The PDK used here is ASAP7 with modified .lib files: the timing, capacitance and power values were changed, while the .lef, .gds and wire RC files are unchanged. All results below are for the modified .lib, and differ from what the original PDK gives.

--- src/rtl/fetch_ctrl.sv ---
// Instruction-fetch sequencer: PC step -> address latch -> memory read -> IR hold for decoder; jump/branch redirects load PC.
// Latency: 2 cycles from PCRD to mem_rd_req; IR presented the cycle after mem ack. Backpressure: ir_ready low holds IR, no new fetch.
// Optional macro BRANCH_IMM_EN: opcode BR_OPCODE words redirect the PC via BRIMM instead of reaching the decoder.
module fetch_ctrl #(
    parameter int ADDR_W                = 8,
`ifdef BRANCH_IMM_EN
    parameter logic [3:0] BR_OPCODE     = 4'hF,
`endif
    parameter int INSTR_W               = 16,
    parameter logic [3:0] MEM_TIMEOUT   = 4'd15
) (
    input  logic               fetch_clk,
    input  logic               fetch_rst_n,
    input  logic               fetch_halt,
    input  logic [ADDR_W-1:0]  pc_count_out,
    output logic               pc_rd_en,
    output logic               pc_count,
    output logic               pc_dir,
    output logic               pc_wr_en,
    output logic [ADDR_W-1:0]  pc_count_in,
    output logic [ADDR_W-1:0]  mem_addr,
    output logic               mem_rd_req,
    input  logic               mem_rd_ack,
    input  logic [INSTR_W-1:0] mem_rd_data,
    output logic [INSTR_W-1:0] ir_out,
    output logic               ir_valid,
    input  logic               ir_ready,
    input  logic               jump_req,
    input  logic [ADDR_W-1:0]  jump_addr,
    output logic               fetch_err
);

`ifdef BRANCH_IMM_EN
    typedef enum logic [2:0] {IDLE, PCRD, PCLAT, MEMRD, HOLD, BRIMM, JUMP} state_t;
`else
    typedef enum logic [2:0] {IDLE, PCRD, PCLAT, MEMRD, HOLD, JUMP} state_t;
`endif

    state_t              state_q, state_d;
    logic [ADDR_W-1:0]   addr_q, addr_d;
    logic [INSTR_W-1:0]  ir_q, ir_d;
    logic [ADDR_W-1:0]   jaddr_q, jaddr_d;
    logic                jump_pend_q, jump_pend_d;
    logic [3:0]          tmo_cnt_q, tmo_cnt_d;
    logic                err_q, err_d;

    always_ff @(posedge fetch_clk or negedge fetch_rst_n) begin
        if (!fetch_rst_n) begin
            state_q     <= IDLE;
            addr_q      <= '0;
            ir_q        <= '0;
            jaddr_q     <= '0;
            jump_pend_q <= 1'b0;
            tmo_cnt_q   <= '0;
            err_q       <= 1'b0;
        end else begin
            state_q     <= state_d;
            addr_q      <= addr_d;
            ir_q        <= ir_d;
            jaddr_q     <= jaddr_d;
            jump_pend_q <= jump_pend_d;
            tmo_cnt_q   <= tmo_cnt_d;
            err_q       <= err_d;
        end
    end

    // A new pulse always wins over the clear in JUMP so back-to-back jumps are not lost.
    always_comb begin
        jump_pend_d = jump_pend_q;
        jaddr_d     = jaddr_q;
        if (jump_req) begin
            jump_pend_d = 1'b1;
            jaddr_d     = jump_addr;
        end else if (state_q == JUMP) begin
            jump_pend_d = 1'b0;
        end
    end

    always_comb begin
        state_d   = state_q;
        addr_d    = addr_q;
        ir_d      = ir_q;
        tmo_cnt_d = tmo_cnt_q;
        err_d     = err_q;
        case (state_q)
            IDLE: begin
                if (jump_pend_q)      state_d = JUMP;
                else if (!fetch_halt) state_d = PCRD;
            end
            PCRD:  state_d = jump_pend_q ? JUMP : PCLAT;
            PCLAT: begin
                addr_d    = pc_count_out;
                tmo_cnt_d = '0;
                state_d   = jump_pend_q ? JUMP : MEMRD;
            end
            MEMRD: begin
                if (mem_rd_ack) begin
                    if (jump_pend_q) begin
                        state_d = JUMP;
                    end else begin
                        ir_d    = mem_rd_data;
`ifdef BRANCH_IMM_EN
                        state_d = (mem_rd_data[INSTR_W-1 -: 4] == BR_OPCODE) ? BRIMM : HOLD;
`else
                        state_d = HOLD;
`endif
                    end
                end else if (tmo_cnt_q == MEM_TIMEOUT - 4'd1) begin
                    // PC was not stepped, so PCLAT re-latches the same address for the retry.
                    err_d   = 1'b1;
                    state_d = PCLAT;
                end else begin
                    tmo_cnt_d = tmo_cnt_q + 4'd1;
                end
            end
            HOLD: begin
                if (jump_pend_q)   state_d = JUMP;
                else if (ir_ready) state_d = fetch_halt ? IDLE : PCRD;
            end
`ifdef BRANCH_IMM_EN
            BRIMM: begin
                if (jump_pend_q) state_d = JUMP;
                else             state_d = fetch_halt ? IDLE : PCRD;
            end
`endif
            JUMP: begin
                if (jump_req) state_d = JUMP;
                else          state_d = fetch_halt ? IDLE : PCRD;
            end
            default: state_d = IDLE;
        endcase
    end

    always_comb begin
        pc_count_in = '0;
        if (state_q == JUMP) pc_count_in = jaddr_q;
`ifdef BRANCH_IMM_EN
        else if (state_q == BRIMM) pc_count_in = ir_q[ADDR_W-1:0];
`endif
    end

    assign pc_rd_en   = (state_q == PCRD);
    assign pc_count   = (state_q == PCRD);
    assign pc_dir     = 1'b0;
`ifdef BRANCH_IMM_EN
    assign pc_wr_en   = (state_q == JUMP) || (state_q == BRIMM);
`else
    assign pc_wr_en   = (state_q == JUMP);
`endif
    assign mem_addr   = addr_q;
    assign mem_rd_req = (state_q == MEMRD);
    assign ir_out     = ir_q;
    assign ir_valid   = (state_q == HOLD);
    assign fetch_err  = err_q;

endmodule
--- config.mk ---
export PLATFORM = asap7
export DESIGN_NAME = fetch_ctrl
export DESIGN_NICKNAME = d
export VERILOG_FILES = /design/src/rtl/fetch_ctrl.sv
export SDC_FILE = /design/constraint.sdc
export NUM_CORES = 1
export LEC_CHECK = 0
export BUFFER_PORTS_ARGS = -buffer_cell BUFx2_ASAP7_75t_R
export CAP_MARGIN = 20
export CORE_MARGIN = 0.5
export CORE_UTILIZATION = 45
export CORNER = TC
export CTS_CLUSTER_DIAMETER = 50
export CTS_CLUSTER_SIZE = 40
export DETAILED_ROUTE_END_ITERATION = 8
export GPL_TIMING_DRIVEN = 0
export PLACE_DENSITY_LB_ADDON = 0.3
export SYNTH_ARGS = -nofsm -noshare
export SYNTH_HDL_FRONTEND = slang
export SYNTH_SLANG_ARGS = --single-unit
export TC_NLDM_LIB_FILES = /design/modified/asap7sc7p5t_AO_RVT_TT_nldm_211120.lib /design/modified/asap7sc7p5t_INVBUF_RVT_TT_nldm_220122.lib /design/modified/asap7sc7p5t_OA_RVT_TT_nldm_211120.lib /design/modified/asap7sc7p5t_SIMPLE_RVT_TT_nldm_211120.lib /design/modified/asap7sc7p5t_SEQ_RVT_TT_nldm_220123.lib
--- constraint.sdc ---
# times in ps, capacitances in fF
create_clock -name fetch_clk -period 400 [get_ports fetch_clk]
set_input_delay 80 -clock fetch_clk [delete_from_list [all_inputs] [get_ports fetch_clk]]
set_output_delay 80 -clock fetch_clk [all_outputs]
set_load 1 [all_outputs]
--- asap7_excerpts/config.mk ---
# Excerpt of asap7/config.mk
# A value set with ?= is a default, which the design's own settings replace.
export DONT_USE_CELLS          = *x1p*_ASAP7* *xp*_ASAP7*
export DONT_USE_CELLS          += SDF* ICG*
export MIN_ROUTING_LAYER       ?= M2
export MIN_CLK_ROUTING_LAYER   ?= M4
export MAX_ROUTING_LAYER       ?= M7
--- asap7_excerpts/tech.lef ---
# Excerpt of asap7/lef/asap7_tech_1x_201209.lef
LAYER M1
  TYPE ROUTING ;
  DIRECTION VERTICAL ;
  PITCH 0.036 ;
  WIDTH 0.018 ;
END M1
LAYER M2
  TYPE ROUTING ;
  DIRECTION HORIZONTAL ;
  WIDTH 0.018 ;
  PITCH 0.045 0.036 ;
END M2
LAYER M3
  TYPE ROUTING ;
  DIRECTION VERTICAL ;
  PITCH 0.036 ;
  WIDTH 0.018 ;
END M3
LAYER M4
  TYPE ROUTING ;
  DIRECTION HORIZONTAL ;
  PITCH 0.048 ;
  WIDTH 0.024 ;
END M4
LAYER M5
  TYPE ROUTING ;
  DIRECTION VERTICAL ;
  PITCH 0.048 ;
  WIDTH 0.024 ;
END M5
LAYER M6
  TYPE ROUTING ;
  DIRECTION HORIZONTAL ;
  PITCH 0.064 ;
  WIDTH 0.032 ;
END M6
LAYER M7
  TYPE ROUTING ;
  DIRECTION VERTICAL ;
  PITCH 0.064 ;
  WIDTH 0.032 ;
  TYPE ROUTING ;
  DIRECTION VERTICAL ;
END M7
# Excerpt of asap7/lef/asap7sc7p5t_28_R_1x_220121a.lef
SITE asap7sc7p5t
  CLASS CORE ;
  SIZE 0.054 BY 0.270 ;
END asap7sc7p5t
--- asap7_excerpts/setRC.tcl ---
# Excerpt of asap7/setRC.tcl
# kohm/um and fF/um, for estimates until the routed wires are extracted.
set_layer_rc -layer M2 -resistance 4.62311E-02 -capacitance 1.84542E-01
set_layer_rc -layer M3 -resistance 3.63251E-02 -capacitance 1.53955E-01
set_layer_rc -layer M4 -resistance 2.03083E-02 -capacitance 1.89434E-01
set_layer_rc -layer M5 -resistance 1.93005E-02 -capacitance 1.71593E-01
set_layer_rc -layer M6 -resistance 1.18619E-02 -capacitance 1.76146E-01
set_layer_rc -layer M7 -resistance 1.25311E-02 -capacitance 1.47030E-01
set_wire_rc -signal -resistance 3.23151E-02 -capacitance 1.73323E-01
set_wire_rc -clock -resistance 5.13971E-02 -capacitance 1.44549E-01
--- asap7_excerpts/modified/cells.lib ---
/* modified .lib (not the original values) */
/* An excerpt, not the whole library; the values are the modified ones that the flow read. Cells:
   for some kinds of gate, the type with the most total area after synthesis of the first run. It
   also covers part of the worst setup path after layout of the first run. Some of that path's arcs
   have their delay table, with only the index points near the path's slews and loads. The other
   tables are samples, cut to their first index points. Units and nominal conditions, the same in
   each file, are given once. Other cells, attributes and tables are omitted. */
/* /design/modified/asap7sc7p5t_AO_RVT_TT_nldm_211120.lib (modified) */
library (asap7sc7p5t_AO_RVT_TT_nldm_211120) {
  delay_model : table_lookup;
  capacitive_load_unit (1,ff);
  leakage_power_unit : "1pW";
  time_unit : "1ps";
  voltage_unit : "1V";
  input_threshold_pct_fall : 50;
  input_threshold_pct_rise : 50;
  nom_voltage : 0.7;
  output_threshold_pct_fall : 50;
  output_threshold_pct_rise : 50;
  slew_lower_threshold_pct_fall : 10;
  slew_lower_threshold_pct_rise : 10;
  slew_upper_threshold_pct_fall : 90;
  slew_upper_threshold_pct_rise : 90;
  lu_table_template (delay_template_7x7_x1) {
    variable_1 : input_net_transition;
    variable_2 : total_output_net_capacitance;
  }
  cell (AO21x1_ASAP7_75t_R) {
    area : 0.08748;
    leakage_power () {
      value : 98.2797;
    }
    pin (Y) {
      direction : output;
      function : "(A1 * A2) + (B)";
      timing () {
        related_pin : "A1";
        timing_sense : positive_unate;
        timing_type : combinational;
        cell_rise (delay_template_7x7_x1) {
          index_1 ("5, 10, 20");
          index_2 ("0.72, 1.44");
          values ( \
            "25.0745, 29.9959", \
            "26.7406, 31.6597", \
            "29.801, 34.7253" \
          );
        }
      }
    }
    pin (A1) {
      direction : input;
      capacitance : 0.400338;
      rise_capacitance : 0.400338;
      fall_capacitance : 0.394185;
    }
    pin (A2) {
      direction : input;
      capacitance : 0.410414;
      rise_capacitance : 0.410414;
      fall_capacitance : 0.410119;
    }
    pin (B) {
      direction : input;
      capacitance : 0.410931;
      rise_capacitance : 0.406447;
      fall_capacitance : 0.410931;
    }
  }
}
/* /design/modified/asap7sc7p5t_INVBUF_RVT_TT_nldm_220122.lib (modified) */
library (asap7sc7p5t_INVBUF_RVT_TT_nldm_211120) {
  lu_table_template (delay_template_7x7_x1) {
    variable_1 : input_net_transition;
    variable_2 : total_output_net_capacitance;
  }
  power_lut_template (power_template_7x7_x1) {
    variable_1 : input_transition_time;
    variable_2 : total_output_net_capacitance;
  }
  cell (BUFx2_ASAP7_75t_R) {
    area : 0.0729;
    leakage_power () {
      value : 139.155;
    }
    pin (Y) {
      direction : output;
      function : "A";
      timing () {
        related_pin : "A";
        timing_sense : positive_unate;
        timing_type : combinational;
        cell_rise (delay_template_7x7_x1) {
          index_1 ("5, 10, 20");
          index_2 ("1.44, 2.88, 5.76");
          values ( \
            "19.3672, 23.159, 29.9919", \
            "21.4002, 25.1123, 32.0704", \
            "25.0947, 28.8319, 35.6347" \
          );
        }
      }
      internal_power () {
        related_pin : "A";
        rise_power (power_template_7x7_x1) {
          index_1 ("5, 10");
          index_2 ("1.44, 2.88, 5.76");
          values ( \
            "0.225931, 0.236735, 0.246492", \
            "0.221192, 0.2311, 0.242148" \
          );
        }
      }
    }
    pin (A) {
      direction : input;
      capacitance : 0.59305;
      rise_capacitance : 0.59305;
      fall_capacitance : 0.592995;
    }
  }
  cell (BUFx3_ASAP7_75t_R) {
    area : 0.08748;
    pin (Y) {
      direction : output;
      function : "A";
      timing () {
        related_pin : "A";
        timing_sense : positive_unate;
        timing_type : combinational;
        cell_fall (delay_template_7x7_x1) {
          index_1 ("20, 40");
          index_2 ("2.88, 5.76, 11.52");
          values ( \
            "27.3871, 31.6093, 38.958", \
            "34.5301, 38.8922, 46.4603" \
          );
        }
      }
    }
    pin (A) {
      direction : input;
      capacitance : 0.698845;
      rise_capacitance : 0.698845;
      fall_capacitance : 0.698818;
    }
  }
  cell (INVx1_ASAP7_75t_R) {
    area : 0.04374;
    leakage_power () {
      value : 46.5545;
    }
    pin (Y) {
      direction : output;
      function : "!A";
      timing () {
        related_pin : "A";
        timing_sense : negative_unate;
        timing_type : combinational;
        cell_rise (delay_template_7x7_x1) {
          index_1 ("20, 40");
          index_2 ("0.72, 1.44, 2.88");
          values ( \
            "12.5207, 16.4901, 22.8578", \
            "16.9451, 22.3545, 30.495" \
          );
        }
      }
    }
    pin (A) {
      direction : input;
      capacitance : 0.570334;
      rise_capacitance : 0.570334;
      fall_capacitance : 0.570075;
    }
  }
}
/* /design/modified/asap7sc7p5t_OA_RVT_TT_nldm_211120.lib (modified) */
library (asap7sc7p5t_OA_RVT_TT_nldm_211120) {
  lu_table_template (delay_template_7x7_x1) {
    variable_1 : input_net_transition;
    variable_2 : total_output_net_capacitance;
  }
  cell (OA21x2_ASAP7_75t_R) {
    area : 0.10206;
    leakage_power () {
      value : 218.721;
    }
    pin (Y) {
      direction : output;
      function : "(A1 * B) + (A2 * B)";
      timing () {
        related_pin : "A1";
        timing_sense : positive_unate;
        timing_type : combinational;
        cell_rise (delay_template_7x7_x1) {
          index_1 ("5, 10, 20");
          index_2 ("1.44, 2.88, 5.76");
          values ( \
            "20.6142, 24.2184, 30.4742", \
            "22.1006, 25.7024, 31.9504", \
            "25.3357, 28.8829, 35.1418" \
          );
        }
      }
    }
    pin (A1) {
      direction : input;
      capacitance : 0.454841;
      rise_capacitance : 0.448659;
      fall_capacitance : 0.454841;
    }
    pin (A2) {
      direction : input;
      capacitance : 0.479611;
      rise_capacitance : 0.478818;
      fall_capacitance : 0.479611;
    }
    pin (B) {
      direction : input;
      capacitance : 0.469576;
      rise_capacitance : 0.469576;
      fall_capacitance : 0.463391;
    }
  }
}
/* /design/modified/asap7sc7p5t_SIMPLE_RVT_TT_nldm_211120.lib (modified) */
library (asap7sc7p5t_SIMPLE_RVT_TT_nldm_211120) {
  lu_table_template (delay_template_7x7_x1) {
    variable_1 : input_net_transition;
    variable_2 : total_output_net_capacitance;
  }
  power_lut_template (power_template_7x7_x1) {
    variable_1 : input_transition_time;
    variable_2 : total_output_net_capacitance;
  }
  cell (AND3x1_ASAP7_75t_R) {
    area : 0.08748;
    leakage_power () {
      value : 73.5548;
    }
    pin (Y) {
      direction : output;
      function : "(A * B * C)";
      timing () {
        related_pin : "A";
        timing_sense : positive_unate;
        timing_type : combinational;
        cell_rise (delay_template_7x7_x1) {
          index_1 ("5, 10");
          index_2 ("0.72, 1.44");
          values ( \
            "22.9984, 26.9699", \
            "24.359, 28.3801" \
          );
        }
      }
    }
    pin (A) {
      direction : input;
      capacitance : 0.648731;
      rise_capacitance : 0.648012;
      fall_capacitance : 0.648731;
    }
    pin (B) {
      direction : input;
      capacitance : 0.608317;
      rise_capacitance : 0.608317;
      fall_capacitance : 0.595211;
    }
    pin (C) {
      direction : input;
      capacitance : 0.607519;
      rise_capacitance : 0.607519;
      fall_capacitance : 0.593205;
    }
  }
  cell (MAJx2_ASAP7_75t_R) {
    area : 0.13122;
    leakage_power () {
      value : 127.817;
    }
    pin (Y) {
      direction : output;
      function : "(A * B) + (A * C) + (B * C)";
      timing () {
        related_pin : "A";
        timing_sense : positive_unate;
        timing_type : combinational;
        cell_rise (delay_template_7x7_x1) {
          index_1 ("5, 10");
          index_2 ("1.44, 2.88");
          values ( \
            "27.6943, 32.6085", \
            "29.5794, 34.4839" \
          );
        }
      }
    }
    pin (A) {
      direction : input;
      capacitance : 0.53188;
      rise_capacitance : 0.531556;
      fall_capacitance : 0.53188;
    }
    pin (B) {
      direction : input;
      capacitance : 1.00366;
      rise_capacitance : 0.995705;
      fall_capacitance : 1.00366;
    }
    pin (C) {
      direction : input;
      capacitance : 0.853519;
      rise_capacitance : 0.853519;
      fall_capacitance : 0.852778;
    }
  }
  cell (NAND2x1_ASAP7_75t_R) {
    area : 0.08748;
    leakage_power () {
      value : 81.1996;
    }
    pin (Y) {
      direction : output;
      function : "(!A) + (!B)";
      timing () {
        related_pin : "A";
        timing_sense : negative_unate;
        timing_type : combinational;
        cell_rise (delay_template_7x7_x1) {
          index_1 ("5, 10, 20");
          index_2 ("0.72, 1.44, 2.88");
          values ( \
            "17.9524, 23.0804, 33.0824", \
            "20.92, 26.2164, 36.185", \
            "27.2487, 32.4453, 42.5374" \
          );
        }
      }
    }
    pin (A) {
      direction : input;
      capacitance : 0.792146;
      rise_capacitance : 0.792146;
      fall_capacitance : 0.763177;
    }
    pin (B) {
      direction : input;
      capacitance : 0.792265;
      rise_capacitance : 0.791074;
      fall_capacitance : 0.792265;
    }
  }
  cell (NOR2x1_ASAP7_75t_R) {
    area : 0.08748;
    leakage_power () {
      value : 97.6547;
    }
    pin (Y) {
      direction : output;
      function : "(!A * !B)";
      timing () {
        related_pin : "A";
        timing_sense : negative_unate;
        timing_type : combinational;
        cell_rise (delay_template_7x7_x1) {
          index_1 ("5, 10, 20");
          index_2 ("0.72, 1.44, 2.88");
          values ( \
            "9.02126, 11.7484, 17.1208", \
            "10.4828, 13.2314, 18.6318", \
            "12.8032, 15.8618, 21.2911" \
          );
        }
      }
      internal_power () {
        related_pin : "B";
        rise_power (power_template_7x7_x1) {
          index_1 ("5, 10, 20");
          index_2 ("0.72, 1.44, 2.88");
          values ( \
            "0.371772, 0.379058, 0.384294", \
            "0.359985, 0.371197, 0.374307", \
            "0.351893, 0.357866, 0.364504" \
          );
        }
      }
    }
    pin (A) {
      direction : input;
      capacitance : 0.841142;
      rise_capacitance : 0.809544;
      fall_capacitance : 0.841142;
    }
    pin (B) {
      direction : input;
      capacitance : 0.854431;
      rise_capacitance : 0.854431;
      fall_capacitance : 0.852356;
    }
  }
  cell (OR3x1_ASAP7_75t_R) {
    area : 0.08748;
    leakage_power () {
      value : 75.0777;
    }
    pin (Y) {
      direction : output;
      function : "(A) + (B) + (C)";
      timing () {
        related_pin : "B";
        timing_sense : positive_unate;
        timing_type : combinational;
        cell_fall (delay_template_7x7_x1) {
          index_1 ("5, 10, 20, 40");
          index_2 ("0.72, 1.44, 2.88");
          values ( \
            "47.1799, 53.3702, 63.5488", \
            "49.1414, 55.3087, 65.5217", \
            "53.2617, 59.4315, 69.6387", \
            "60.9678, 67.2128, 77.5037" \
          );
        }
      }
    }
    pin (A) {
      direction : input;
      capacitance : 0.449547;
      rise_capacitance : 0.449547;
      fall_capacitance : 0.447953;
    }
    pin (B) {
      direction : input;
      capacitance : 0.420327;
      rise_capacitance : 0.411725;
      fall_capacitance : 0.420327;
    }
    pin (C) {
      direction : input;
      capacitance : 0.420544;
      rise_capacitance : 0.411139;
      fall_capacitance : 0.420544;
    }
  }
  cell (TIEHIx1_ASAP7_75t_R) {
    area : 0.04374;
    leakage_power () {
      value : 0.657625;
    }
    pin (H) {
      direction : output;
      function : "1";
    }
  }
}
/* /design/modified/asap7sc7p5t_SEQ_RVT_TT_nldm_220123.lib (modified) */
library (asap7sc7p5t_SEQ_RVT_TT_nldm_220123) {
  lu_table_template (delay_template_7x7) {
    variable_1 : input_net_transition;
    variable_2 : total_output_net_capacitance;
  }
  power_lut_template (passive_power_template_7x1) {
    variable_1 : input_transition_time;
  }
  cell (DFFASRHQNx1_ASAP7_75t_R) {
    area : 0.37908;
    leakage_power () {
      value : 320.296;
    }
    pin (QN) {
      direction : output;
      function : "IQN";
      timing () {
        related_pin : "CLK";
        timing_sense : non_unate;
        timing_type : rising_edge;
        cell_fall (delay_template_7x7) {
          index_1 ("20, 40, 80, 160");
          index_2 ("0.72, 1.44, 2.88");
          values ( \
            "70.5838, 77.7568, 88.9366", \
            "77.5431, 84.7247, 95.9079", \
            "87.6278, 94.8331, 106.019", \
            "101.486, 108.637, 119.807" \
          );
        }
      }
    }
    pin (CLK) {
      direction : input;
      capacitance : 0.476786;
      rise_capacitance : 0.476786;
      fall_capacitance : 0.474929;
      internal_power () {
        when : "(!D * !RESETN * !SETN * !QN)";
        rise_power (passive_power_template_7x1) {
          index_1 ("5, 10");
          values ( \
            "0.421882, 0.417291" \
          );
        }
      }
    }
    pin (D) {
      direction : input;
      capacitance : 0.578529;
      rise_capacitance : 0.578529;
      fall_capacitance : 0.575518;
    }
    pin (RESETN) {
      direction : input;
      capacitance : 0.761984;
      rise_capacitance : 0.761984;
      fall_capacitance : 0.759444;
    }
    pin (SETN) {
      direction : input;
      capacitance : 1.11183;
      rise_capacitance : 1.10956;
      fall_capacitance : 1.11183;
    }
    ff (IQN,IQNN) {
      clear : "!SETN";
      clocked_on : "CLK";
      next_state : "!D";
      preset : "!RESETN";
    }
  }
}
# results with the modified .lib
## The excerpt's cells in the synthesized netlist of the first run

Instances and area:

| library cell | count | area of all instances (um^2) |
|---|---|---|
| DFFASRHQNx1 | 41 | 15.542 |
| NOR2x1 | 26 | 2.274 |
| BUFx2 | 27 | 1.968 |
| AO21x1 | 21 | 1.837 |
| OA21x2 | 17 | 1.735 |
| NAND2x1 | 17 | 1.487 |
| INVx1 | 32 | 1.400 |
| AND3x1 | 8 | 0.700 |
| BUFx3 | 5 | 0.437 |
| OR3x1 | 3 | 0.262 |
| MAJx2 | 1 | 0.131 |
| TIEHIx1 | 1 | 0.044 |
| other types (16) | 29 | 3.397 |
| total | 228 | 31.216 |

## Cell delays on the worst setup path of the routed design of the first run

Loads are pin plus wire capacitance. Wire resistance can move a delay away from a plain table lookup.

- Path kind: flip-flop to output port
- Launch clock arrival: 61.9 ps

Arc by arc:

| library cell | arc | transitions | wire delay to the input (ps) | input transition (ps) | output load (fF) | cell delay (ps) |
|---|---|---|---|---|---|---|
| DFFASRHQNx1 | CLK -> QN | rise -> fall | 0.0 | 41.6 | 1.43 | 85.0 |
| BUFx3 | A -> Y | fall -> fall | 0.1 | 33.9 | 4.73 | 34.9 |
| OR3x1 | B -> Y | fall -> fall | 0.6 | 18.9 | 0.72 | 52.8 |
| BUFx3 | A -> Y | fall -> fall | 0.0 | 21.2 | 9.35 | 35.5 |
| INVx1 | A -> Y | fall -> rise | 1.4 | 31.4 | 0.65 | 14.6 |
| BUFx2 | A -> Y | rise -> rise | 0.0 | 15.7 | 1.13 | 22.7 |

- Data arrival time: 309.5 ps
- Data required time: 320.0 ps
- Setup slack: 10.5 ps

# results with the modified .lib
==> results.toml, run 1 <==
[status]
status = "complete, no violations"

[drt]
drtIter0Drc = 64
wirelength_um = 548
wl_m3_um = 269
vias_per_cell = 5.452
antenna_left = 0
wl_m2_um = 209
routed-wl-m4_um = 47
drt_first_pass_iters = 4
top_layer_used = "M5"
post-route-drc-count = 0
vias = 2257
wl_per_cell_um = 1.324

[final_layout]
fillers = 396
diodes = 0
final_cell_mix = "BUFx2 (97), DFFASRHQNx1 (41), TIEHIx1 (41)"
multi_input_area_sq_um = 11.17
fin_nets = 392
final_common_cell = "BUFx2"
stdcell_area_sq_um = 41.54
drive_above_1_share_pct = 40.96
final-seq-area_sq_um = 15.54
area_growth_syn_to_layout_pct = 33.07
final_util_pct = 62.07

[flow_run]
drv_cap = 0

[place]
hpwl_um = 420.1
place_congestion = 0.5289
port_buffers = 74
post_dp_cell_area_sq_um = 40.11

[synth]
synth_top_area_share_pct = 49.79
syn-instance-count = 228
synth_area_per_cell_sq_um = 0.1369
ys_seq_area_share_pct = 49.79
synth_area_sq_um = 31.22
synth-seq-cells = 41
synth_warnings = 1
ys_types = 28
synth.top_cells.by_area = "DFFASRHQNx1 (50%), NOR2x1 (7.3%), BUFx2 (6.3%)"
synthArstFlopShare_pct = 100.0
yosys.area.top_type = "DFFASRHQNx1"
yosys_most_used_dff = "DFFASRHQNx1"

[floorplan]
ioPinCount = 77
start_util_pct = 46.65
die_area_sq_um = 87.01
core_sq_um = 66.92
die_y_um = 9.328
die_w_um = 9.328
rows = 30

[timing]
tightest_slew_ps = 210.5
min_period_ps = 389.5
fmax_mhz = 2567
hold_viol_final = 0
setup_viol = 0
fin_hold_ws_ps = 28.27
maxSlewViolCount = 0
timing.final.crit_share_pct = 97.39
rsz0062_at_grt = "true"
relSlewSlack_pct = 34.23
fin_skew_ps = 5.550

[clock_tree]
cts_inserted_buffers = 5
h-tree-depth = 2
ctsLongestPathBuffers = 2
cts-root-buf = "BUFx2"
numClockSinks = 41
clock_latency_ps = 62
cts.clk_slew.worst_paths_ps = 42
cts_tree = "done"

[global_routing]
grt-ovfl-total = 0
grt_max_degree = 42
grt_pass1_wl_um = 914
grt_usage_pct = 8.088
grt_pass1_vias = 2170

[setup_path]
cp_data_arrival_time_ps = 310
endpoint_kind = "output port"
path_class = "reg2out"
worstSetupStartpointType = "flop"
critPathMaxFanout = 10
worstPathRequired_ps = 320

[power_and_ir_drop]
power.leakage_nw = 30.81
max-vdd-ir-drop_mv = 3.476
power.density_nw_per_um2 = 17310

[hold_path]
hold_class = "in2reg"
[path summary, 6_finish.rpt]
check                                        from  depth (start not counted)  slack [ps]                     end
setup / recovery           state_q[2]$_DFFE_PN0P_                          5          10                pc_wr_en
max in group asynchronous             fetch_rst_n                          1         310   ir_out[8]$_DFFE_PN0P_
hold / removal                     mem_rd_data[5]                          2          28   ir_out[5]$_DFFE_PN0P_
hold reg to reg             fetch_err$_DFFE_PN0P_                          1          62   fetch_err$_DFFE_PN0P_
min in group asynchronous             fetch_rst_n                          1          38  jaddr_q[7]$_DFFE_PN0P_
setup reg to reg           state_q[0]$_DFFE_PN0P_                          6          52   ir_out[4]$_DFFE_PN0P_
[critical path: stages (launching register included)]
cell and delay, ps:
DFFASRHQNx1 85, BUFx3 35, OR3x1 53, BUFx3 36
INVx1 15, BUFx2 23
[metal layers]
metal	global-route usage, %	up-vias
M5	3.182	0
M7	0	-
M4	3.009	40
M1	-	907
M3	15.82	132
M2	17.83	1178
M6	0	0
[cell usage after synthesis, types with 2 or more instances]
master       count
INVx2            3
AO21x1          21
INVx1           32
AND4x1           4
AO221x1          2
BUFx3            5
AOI211x1         2
BUFx6f           3
NOR2x1          26
AND3x1           8
OR3x1            3
AOI22x1          2
OA21x2          17
BUFx2           27
OR4x1            2
DFFASRHQNx1     41
OAI21x1          3
NAND2x1         17
[state kept, by name, indices dropped and copies added (netlist names)]
signal and flops:
jump_pend_q 1, state_q 3, mem_addr 8, jaddr_q 8
fetch_err 1, tmo_cnt_q 4, ir_out 16
[final cells by class]
| class | count | area share, % |
|---|---|---|
| flip-flops and latches | 41 | 37.42 |
| inverters | 35 | 3.791 |
| repair buffers | 79 | 14.29 |
| clock buffers | 7 | 2.071 |
| well taps | 60 | 4.212 |
| plain buffers | 35 | 6.915 |
| tie cells | 42 | 4.423 |
| multi-input cells | 115 | 26.89 |
[kinds of logic (layout without fill, tap and decap cells)]
group / Yosys count / in the layout / share of synthesized area (%)
AOI/OAI and AO/OA: 49 / 49 / 16.30
adders and majority gates: 1 / 1 / 0.4204
buffers and inverters: 70 / 156 / 14.15
DFF: 41 / 41 / 49.79
other: 2 / 42 / 0.2802
and+or+nand+nor: 65 / 65 / 19.06
[stage by stage]
| step | setup WS, ps | power [mW] | instances | TNS, ps |
|---|---|---|---|---|
| 6_report | 10.46 | 0.7192 | 414 | 0 |
| 5_1_grt | -2.003 | 0.7411 | 414 | -4.117 |
| 4_1_cts | 4.175 | 0.7136 | 412 | 0 |
| 3_5_place_dp | 49.25 | 0.6208 | 402 | 0 |
| 3_3_place_gp | 49.03 | 0.6178 | 402 | 0 |
| 2_1_floorplan | 88.04 | 0.5332 | 268 | 0 |
[power by group]
part           internal (mW)  switching [mW]
clock                 0.0492          0.0390
combinational          0.209           0.107
sequential             0.279          0.0355
total                  0.538           0.181
[repair_timing]
| action | CTS | global route |
|---|---|---|
| hold buffers | 0 | 0 |
| setup buffers | 3 | 2 |
| setup endpoints to repair | 9 | 9 |
| resized for setup | 2 | 7 |
Note: power is estimated with default switching activity, not from simulation.
==> run 2: changes to the inputs <==
--- a/config.mk
+++ b/config.mk
@@ -15,6 +15,7 @@
 export DETAILED_ROUTE_END_ITERATION = 8
 export GPL_TIMING_DRIVEN = 0
 export PLACE_DENSITY_LB_ADDON = 0.3
+export REMOVE_ABC_BUFFERS = 1
 export SYNTH_ARGS = -nofsm -noshare
 export SYNTH_HDL_FRONTEND = slang
 export SYNTH_SLANG_ARGS = --single-unit
# results with the modified .lib
==> run 2 against run 1 <==
Maximum frequency hardly changed; sequential power hardly changed; via count is 4.5% lower; combinational power is 13% lower; final area is 5.8% lower; worst setup slack worse by 0.34 ps; clock skew is 0.62 ps higher; sequential share of layout area is 2.3 points higher; count of clock-buffer cells in the layout is 1 lower; die area stayed put; register-to-register slack worse by 34 ps; highest routed layer unchanged.
==> results.toml, run 2 (synthesis gave the netlist of run 1 again) <==
[final_layout]
largest_reg_flops = 16
area_growth_syn_to_layout_pct = 25.41
fin_nets = 364
final_common_cell = "BUFx2"
multi_input_area_sq_um = 11.28
drive_above_1_share_pct = 36.09
fillers = 392
final-seq-area_sq_um = 15.54
final_cell_mix = "BUFx2 (80), DFFASRHQNx1 (41), TIEHIx1 (41)"
diodes = 0

[setup_path]
slowest_stage = "DFFASRHQNx1"
worstPathRequired_ps = 320
worstSetupStartpointType = "flop"
critPathMaxStageDelay_ps = 106
r2r_setup_slack_ps = 18
path_class = "reg2out"
critPathMaxFanout = 6
path_cells = "OR3x1 -> NOR2x1 -> BUFx2"
ff2ff_path_depth = 6
endpoint_kind = "output port"
cp_data_arrival_time_ps = 310

[drt]
vias_per_cell = 5.571
vias = 2156
top_layer_used = "M5"
drtIter0Drc = 83
routed-wl-m4_um = 55
post-route-drc-count = 0
drt_first_pass_iters = 4
wirelength_um = 531
wl_m3_um = 248
antenna_left = 0
wl_m2_um = 202
wl_per_cell_um = 1.372

[hold_path]
holdPathStages = 2
hold_class = "in2reg"

[clock_tree]
ctsLongestPathBuffers = 2
cts.clk_slew.worst_paths_ps = 43
h-tree-depth = 2
cts_inserted_buffers = 5
numClockSinks = 41
cts_tree = "done"
cts-root-buf = "BUFx2"
clock_latency_ps = 62

[flow_run]
drv_cap = 0

[place]
hpwl_um = 371.5
place_congestion = 0.5140
port_buffers = 75
place_ws_ps = -31.01

[timing]
fin_hold_ws_ps = 27.67
fmax_mhz = 2565
relSlewSlack_pct = 35.00
tightest_slew_ps = 208.0
timing.final.crit_share_pct = 97.47
setup_ws_ps = 10.12
fin_skew_ps = 6.171
setup_viol = 0
maxSlewViolCount = 0
rsz0062_at_grt = "false"
hold_viol_final = 0
min_period_ps = 389.9

[power_and_ir_drop]
max-vdd-ir-drop_mv = 3.171
power.leakage_nw = 27.28
power.density_nw_per_um2 = 16910

[global_routing]
grt_pass1_wl_um = 889
grt-ovfl-total = 0
grt_usage_pct = 7.795
grt_pass1_vias = 2089
grt_max_degree = 42

[status]
status = "complete, no violations"

[floorplan]
rows = 30
die_area_sq_um = 87.01
ioPinCount = 77
start_util_pct = 46.65
core_sq_um = 66.92
die_y_um = 9.328
die_w_um = 9.328
[run 2: metrics by stage]
step / cell area (sq um) / cells / utilization [%] / power (mW) / TNS (ps)
finish: 39.15 / 387 / 58.50 / 0.6620 / 0
global route: 39.15 / 387 / 58.50 / 0.6833 / 0
CTS: 38.88 / 384 / 58.10 / 0.6623 / 0
detailed placement: 37.75 / 371 / 56.41 / 0.5835 / -153.9
global placement: 37.34 / 368 / 55.80 / 0.5806 / -2065
floorplan: 30.12 / 233 / - / 0.4967 / -1187
[run 2: area by class of cell]
| class | count | share of cell area (%) |
|---|---|---|
| sequential | 41 | 39.70 |
| timing repair buffer | 85 | 16.57 |
| clock buffer | 6 | 1.378 |
| tie | 42 | 4.693 |
| tap | 60 | 4.469 |
| multi-input combinational | 116 | 28.83 |
| inverter | 35 | 4.022 |
| clock inverter | 2 | 0.3352 |
[run 2: worst paths after layout]
path / from / endpoint
min reg2reg: fetch_err$_DFFE_PN0P_ / fetch_err$_DFFE_PN0P_
max in group asynchronous: fetch_rst_n / ir_out[13]$_DFFE_PN0P_
max: state_q[0]$_DFFE_PN0P_ / pc_count_in[7]
max reg2reg: state_q[2]$_DFFE_PN0P_ / ir_out[2]$_DFFE_PN0P_
min in group asynchronous: fetch_rst_n / mem_addr[1]$_DFFE_PN0P_
min: mem_rd_data[15] / ir_out[15]$_DFFE_PN0P_
[run 2: power breakdown]
part           leakage, nW  total (mW)  internal (mW)  switching, mW
combinational         18.4       0.276          0.179         0.0972
clock                0.708      0.0693         0.0291         0.0402
sequential            8.22       0.317          0.279         0.0377
[run 2: worst max-delay path: cells and delay by family, from the launching register on]
kind / cells / cell delay, ps
simple gates: 2 / 115
buf+inv: 1 / 25
flops: 1 / 106
[run 2: routing by layer]
metal | vias up | global-route usage (%)
M1 | 854 | -
M7 | - | 0
M2 | 1128 | 17.48
M4 | 38 | 3.197
M5 | 0 | 2.986
M3 | 136 | 14.84
M6 | 0 | 0
[run 2: what timing repair did]
action                                  4_1_cts  5_1_grt
setup buffers                                 4        3
hold buffers                                  0        0
endpoints found under the setup margin       23       14
resized for setup                             2        0
pin swaps                                     1        2
gates cloned                                  1        0
